==> config.mk <==
export PLATFORM = asap7
export DESIGN_NAME = bus_arbit_rr
export DESIGN_NICKNAME = d
export VERILOG_FILES = /design/src/rtl/bus_arbit_pkg.sv /design/src/rtl/rr_pick.sv /design/src/rtl/bus_arbit_rr.sv
export SDC_FILE = /design/constraint.sdc
export NUM_CORES = 1
export LEC_CHECK = 0
export CORE_AREA = 1 1 5.1 5.3
export CORNER = WC
export DETAILED_ROUTE_END_ITERATION = 10
export DIE_AREA = 0 0 6.1 6.3
export DONT_BUFFER_PORTS = 1
export PLACE_DENSITY_LB_ADDON = 0.2
export SYNTH_ARGS = -nofsm -noshare
export SYNTH_HDL_FRONTEND = slang
export SYNTH_SLANG_ARGS = --single-unit
==> constraint.sdc <==
# times in ps, capacitances in fF
create_clock -name clk -period 393 [get_ports clk]
set_input_delay 19.65 -clock clk [delete_from_list [all_inputs] [get_ports clk]]
set_output_delay 19.65 -clock clk [all_outputs]
set_load 2 [all_outputs]
==> src/rtl/bus_arbit_pkg.sv <==
// Shared definitions for the round-robin bus arbiter: state encoding,
// default sizing and a width helper.
package bus_arbit_pkg;

    localparam logic IDLE_STATE  = 1'b0;
    localparam logic GRANT_STATE = 1'b1;

    typedef enum logic {
        IDLE  = IDLE_STATE,
        GRANT = GRANT_STATE
    } state_e;

    localparam int DEFAULT_N_MASTER   = 2;
    localparam int DEFAULT_MAX_TENURE = 16;

    // Bits needed to index 'value' items, never less than one.
    function automatic int clog2_min1(input int value);
        int width;
        width = 1;
        while ((1 << width) < value) begin
            width++;
        end
        return width;
    endfunction

endpackage

==> src/rtl/rr_pick.sv <==
// Combinational round-robin picker: finds the first set request bit at or
// after 'ptr', wrapping from N-1 back to 0. Shared with other schedulers.
module rr_pick #(
    parameter int N     = 2,
    parameter int IDX_W = 1
) (
    input  logic [N-1:0]     req,
    input  logic [IDX_W-1:0] ptr,
    output logic [IDX_W-1:0] winner,
    output logic             valid
);

    logic [2*N-1:0] req_dbl;
    logic [N-1:0]   req_rot;
    logic [IDX_W:0] idx_sum;

    // Rotate so the pointer position lands on bit 0.
    assign req_dbl = {req, req} >> ptr;
    assign req_rot = req_dbl[N-1:0];

    // Lowest set bit of the rotated vector, mapped back to a master index.
    always_comb begin
        // NOTE: every output gets a default before the search so no path leaves
        // it unassigned; a missing default here would infer a latch.
        winner  = '0;
        valid   = 1'b0;
        idx_sum = '0;
        // Scan downward so the lowest matching offset is the last one written.
        for (int j = N - 1; j >= 0; j--) begin
            if (req_rot[j]) begin
                idx_sum = {1'b0, ptr} + (IDX_W + 1)'(j);
                if (idx_sum >= (IDX_W + 1)'(N)) begin
                    idx_sum = idx_sum - (IDX_W + 1)'(N);
                end
                winner = idx_sum[IDX_W-1:0];
                valid  = 1'b1;
            end
        end
    end

endmodule

==> src/rtl/bus_arbit_rr.sv <==
// Round-robin bus arbiter with bounded tenure. Owners are preempted after
// MAX_TENURE cycles only while another master waits; every handover passes
// through one idle cycle so grants never overlap.
module bus_arbit_rr
    import bus_arbit_pkg::*;
#(
    parameter int N_MASTER   = DEFAULT_N_MASTER,
    parameter int IDX_W      = clog2_min1(DEFAULT_N_MASTER),
    parameter int MAX_TENURE = DEFAULT_MAX_TENURE
) (
    input  logic                clk,
    input  logic                reset_n,
    input  logic [N_MASTER-1:0] m_req,
    output logic [N_MASTER-1:0] m_grant,
    output logic [IDX_W-1:0]    m_sel,
    output logic                bus_busy
);

    localparam int              TEN_W      = clog2_min1((MAX_TENURE > 1) ? MAX_TENURE : 2);
    localparam logic [TEN_W-1:0] TEN_LAST  = (MAX_TENURE > 0) ? TEN_W'(MAX_TENURE - 1) : '0;
    localparam logic            PREEMPT_EN = (MAX_TENURE != 0);
    localparam logic [IDX_W:0]  N_EXT      = (IDX_W + 1)'(N_MASTER);

    state_e           state;
    logic [TEN_W-1:0] tenure;
    logic [IDX_W-1:0] ptr;
    logic [IDX_W-1:0] pick_idx;
    logic             pick_valid;
    logic [IDX_W:0]   ptr_sum;
    logic [IDX_W-1:0] next_ptr;
    logic             owner_req;
    logic             other_req;

    rr_pick #(
        .N     (N_MASTER),
        .IDX_W (IDX_W)
    ) u_pick (
        .req    (m_req),
        .ptr    (ptr),
        .winner (pick_idx),
        .valid  (pick_valid)
    );

    // Pointer moves one past the winner, wrapping at N_MASTER.
    assign ptr_sum  = {1'b0, pick_idx} + (IDX_W + 1)'(1);
    assign next_ptr = (ptr_sum == N_EXT) ? '0 : ptr_sum[IDX_W-1:0];

    // m_grant is one-hot while granted, so masking picks out the owner.
    assign owner_req = |(m_req & m_grant);
    assign other_req = |(m_req & ~m_grant);
    assign bus_busy  = |m_grant;

    // Arbitration FSM with registered grant, select, pointer and tenure.
    always_ff @(posedge clk or negedge reset_n) begin
        // NOTE: sequential state uses non-blocking assignments so every
        // register samples pre-edge values and the update order is irrelevant.
        if (!reset_n) begin
            state   <= IDLE;
            m_grant <= '0;
            m_sel   <= '0;
            ptr     <= '0;
            tenure  <= '0;
        end else begin
            case (state)
                IDLE: begin
                    if (pick_valid) begin
                        state   <= GRANT;
                        m_grant <= N_MASTER'(1) << pick_idx;
                        m_sel   <= pick_idx;
                        tenure  <= '0;
                        ptr     <= next_ptr;
                    end
                end
                GRANT: begin
                    if (!owner_req) begin
                        // Release; m_sel keeps the last owner for the bus mux.
                        state   <= IDLE;
                        m_grant <= '0;
                    end else if (PREEMPT_EN && (tenure == TEN_LAST) && other_req) begin
                        state   <= IDLE;
                        m_grant <= '0;
                    end else if (tenure != TEN_LAST) begin
                        tenure <= tenure + TEN_W'(1);
                    end
                end
                default: begin
                    state   <= IDLE;
                    m_grant <= '0;
                end
            endcase
        end
    end

endmodule

# Word level (Yosys, flattened, before mapping)
# Index checks and enable logic that the tools add are counted.
# word_totals
ram_bits	0
regBits	9
out_inout_bits	4
mem_count	0
romBits	0
latch_bits	0
# op_classes
bitwise	4
addsub	5
muxes	20
mul	0
n_div	0
reduce_logical	7
n_eq_ne	8
order_cmp	2
n_shift	2
# op_table
cell	n
two-way mux 4 bit	4
two-way mux 1 bit	10
one-hot mux 4 bit (2 select lines)	1
two-way mux 2 bit	3
OR reduction 2 bit	3
adder 1 x 1 -> 2 bit, second input constant	2
adder 4 x 1 -> 4 bit, second input constant	1
AND 2 bit	2
equality test 4 bit, second input constant	1
!= test 2 x 1 -> 1 bit, second input constant	2
!= test 2 bit, second input constant	2
!= test 4 bit, second input constant	1
one-hot mux 2 bit (2 select lines)	1
AND reduction 2 bit	2
AND reduction 4 bit	1
>> shifter 4 x 1 -> 2 bit	1
!= test 3 x 2 -> 1 bit, second input constant	1
equality test 2 bit, second input constant	1
>= comparator 1 x 2 -> 1 bit, second input constant	1
>= comparator 2 bit, second input constant	1
NOT 2 bit	1
one-hot mux 1 bit (2 select lines)	1
<< shifter 1 x 1 -> 2 bit, first input constant	1
subtractor 1 bit, second input constant	2
other kinds (2)	2

# Logic depth before layout (Yosys ltp)
# depth
word_depth	8
depth_mapped	5
ltp_nobuf	4

# Cells and area by module
# A second synthesis with hierarchy kept.
# hier_totals
cells_unflattened	53
area_unflattened_um2	7.611
# by_module_without_submodules
mod	cells_each	n_inst	area_each_um2
bus_arbit_rr	50	1	7.348
rr_pick	3	1	0.262

# Worst setup path after synthesis
# No wires, ideal clock.
# synth_path
kind	register to register
start	reg m_grant[1]
end	reg tenure[0]
stages_incl_launch_ff	6
path_buffers	1
t_arrival_ps	304.6
synth_period_minus_slack_ps	315.1
slack_ps	77.9
path_cell_list	DFFASRHQNx1 > INVx5 > AOI22x1 > OR3x1 > OA211x2 > BUFx6f
# synth_between
elab_chain_len	6
word_cells_on_any_way	9
cone_classes	2 x eq/ne; 3 x bitwise; 4 x reduce/logical
# synth_rtl
element	line_no	rtl
start, declared	bus_arbit_rr.sv:14	output logic [N_MASTER-1:0] m_grant,
start signal, assigned	bus_arbit_rr.sv:68	m_grant <= N_MASTER'(1) << pick_idx;
NOT 2 bit	bus_arbit_rr.sv:50	assign other_req = |(m_req & ~m_grant);
AND 2 bit	bus_arbit_rr.sv:50	
OR reduction 2 bit	bus_arbit_rr.sv:50	
logical AND 1 bit	bus_arbit_rr.sv:79	end else if (PREEMPT_EN && (tenure == TEN_LAST) && other_req) begin
!= test 2 bit (no source line)	-	
AND reduction 4 bit (no source line) (*)	-	
end signal, assigned	bus_arbit_rr.sv:83	tenure <= tenure + TEN_W'(1);
end, declared	bus_arbit_rr.sv:25	logic [TEN_W-1:0] tenure;
# Every way passes the cells marked *; elsewhere a longest branch is shown, timed or not.
# A chain may end at the register's enable or synchronous reset.

# Worst setup path after layout
# layout_path
start	reg m_grant[1]
end	reg tenure[3]
# The elaborated chain is that of the path after synthesis.

==> metrics <==
IO Count=8; final worst setup slack=73.83 ps; Compound-Gate Fraction of Synth Area=0.3048; setup_tns=0 ps; IO buf count=0; DRT Wirelength=137 um; Placement Setup Slack=87.53 ps; worst vdd ir=1921 uV; CP cell instances=INVx5 -> AOI22x1 -> OA21x2 -> OAI21x1 -> BUFx2; share of the synthesized area in the top cell type=0.4171; grt ovf=0; worst flop-to-flop path endpoint=tenure[3]; Pleak=82.75 nW; core area=16.40 um2; first-pass GRT wire length=228 um; outcome=complete, no violations; register bit total from synthesis=9; reg-to-reg startpoint=m_grant[1]; M2 WL=50 um; Layout area overhead=17.12%; top cell type by total area after synthesis=DFFASRHQNx1; standard-cell rows=15; WS Path Type=reg -> reg; total number of vias=585; dpl hpwl=101.7 um; Pins Over Slew Limit=0; commonest register cell after synthesis=DFFASRHQNx1; layout cell share with drive strength beyond 1=0.3099; Worst path top cell family by delay=flip-flops; area of the multi-input gates=3.630 um2; asr flop ratio synth=1.000; M4 routed WL=11 um; Hold Path Class=in -> reg; Synth area leaders=DFFASRHQNx1, OAI21x1, AO21x1, AO32x1, OR3x1; clock sink total=9; Tightest Pin Transition=111.1 ps; Final min period=319.2 ps; crit-path max cell delay=135 ps; post-synthesis simple-gate area fraction=0.1390; Reg2Reg Depth=5; die height=6.300 um; TritonRoute pass-1 iters=2; TritonCTS clock tree=built; CTS Buffer Depth=2; critical path capture point type=flop; Max Fanout on Critical Path=5; Worst Min Path Start=m_req[1]; DRC Markers=0; largest family of logic cells by synthesized area=compound AO/OA/AOI/OAI gates; antenna-violating nets left=0; routed len/inst=1.356 um; Pwr Total=0.1003 mW; post-CTS sizing=0; crit share post-route=0.8121; unrepaired setup endpoints after global routing=no; Initial Utilization=0.4987; largest net degree at the start of global routing=10; Gate Count Post-Synth=58; Antenna Cells=0; pwr/cell area=10470 nW/um2; total CTS buffers=3; Seq. cell area=3.412 um2; Crit-path slowest cell=DFFASRHQNx1; via/cell ratio=5.792; DIE WIDTH=6.100 um; placed cell areas=8.777 um2; Cells after DPL=90; Worst Skew=3.333 ps; CTS Root Cell=BUFx2; H-tree levels=1; post-synthesis adder-cell area fraction=0; Peak Freq=3.133 GHz; post-synthesis cell area=8.179 um2; clock-pin transition on the worst setup and hold timing paths=29 ps; worst-skew pair later-pin latency=57 ps; Hold EP=m_sel; hold path cells=2; final net count=76; Fin. Hold Viols=0; Synth warnings=1; Req. time, crit path=422 ps; Cell variety after synth=24; Die ar.=38.43 um2; count of final setup violators=0; post-route cell area=9.579 um2; fill count=92; DRT iter0 DRCs=10; post-synthesis xor/xnor area fraction=0; Rel. slew slack=0.6529; crit path from=m_grant[1]; WP buf/inv=2; GRT Util Overall=0.04782; critical path startpoint category=flop; Layout Cells excl Fill=101; Max Cap Viol=0; CP Data Arrival Time=348 ps; M3 WL=67 um; vias in the first global route=544; RePlAce Congestion=0.4944; Mean Syn Cell Area=0.1410 um2; register area share after synthesis=0.4171; FF-to-FF setup slack=74 ps
[per-layer routing]
| metal | GRT usage | share of wire |
|---|---|---|
| M7 | 0 | 0 |
| M6 | 0 | 0 |
| M5 | 0.02285 | 0.044 |
| M4 | 0.02638 | 0.080 |
| M3 | 0.08544 | 0.49 |
| M2 | 0.1027 | 0.36 |
[registers in the layout (all words and copies together), names as in the netlist]
signal   cells
m_grant      2
state        1
tenure       4
ptr          1
m_sel        1
[layout make-up]
type                    count  area share
inverters                   8     0.04871
flip-flops and latches      9      0.3562
repair buffers              7     0.05327
multi-input cells          34      0.3790
tie cells                   9     0.04110
clock buffers               4     0.03044
well taps                  30     0.09132
[how the worst max path moves through the flow]
stage / to / slack (ps) / cells after the start
CTS: tenure[3] / 74 / 5
floorplan: tenure[0] / 78 / 5
global route: tenure[3] / 68 / 5
detailed placement: tenure[1] / 88 / 4
finish: tenure[3] / 74 / 5
global placement: tenure[1] / 87 / 4
[placed cells by master (no fill, tap or decap), types with 2 or more instances in the layout]
master / netlist / final
INVx1: 5 / 5
DFFASRHQNx1: 9 / 9
BUFx2: 1 / 11
NAND2x1: 3 / 3
NOR2x1: 3 / 3
AND2x2: 3 / 3
OAI21x1: 5 / 5
TIEHIx1: 1 / 9
OA21x2: 2 / 2
AO32x1: 3 / 3
OR3x1: 4 / 4
AO21x1: 5 / 5
[where the power goes]
group          switching [mW]  internal [mW]  total, mW  leakage [nW]
Combinational          0.0226         0.0189     0.0416          59.5
Clock                 0.00769        0.00800     0.0157          3.77
Sequential             0.0127         0.0303     0.0430          19.5
[cells by family after synthesis]
| group | Yosys count |
|---|---|
| compound gates | 21 |
| buf+inv | 14 |
| simple gates | 13 |
| flops | 9 |
| other cells | 1 |
[through the flow]
stage / utilization / hold WS (ps)
floorplan: - / -8.598
global placement: 0.5351 / -8.347
detailed placement: 0.5351 / -8.375
CTS: 0.5840 / 2.672
global route: 0.5840 / 0.3921
finish: 0.5840 / 1.414
[synth_stat cells (2+ instances only)]
cell,count
AO32x1,3
OA21x2,2
INVx1,5
BUFx4f,2
DFFASRHQNx1,9
NOR2x1,3
OAI21x1,5
AO21x1,5
BUFx3,2
OR3x1,4
AND2x2,3
NAND2x1,3
[timing repair]
action / 4_1_cts / 5_1_grt
setup buffers: 0 / 0
hold buffers: 7 / 0
endpoints found under the hold margin: 17 / 0
(Power assumes the default switching activity.)
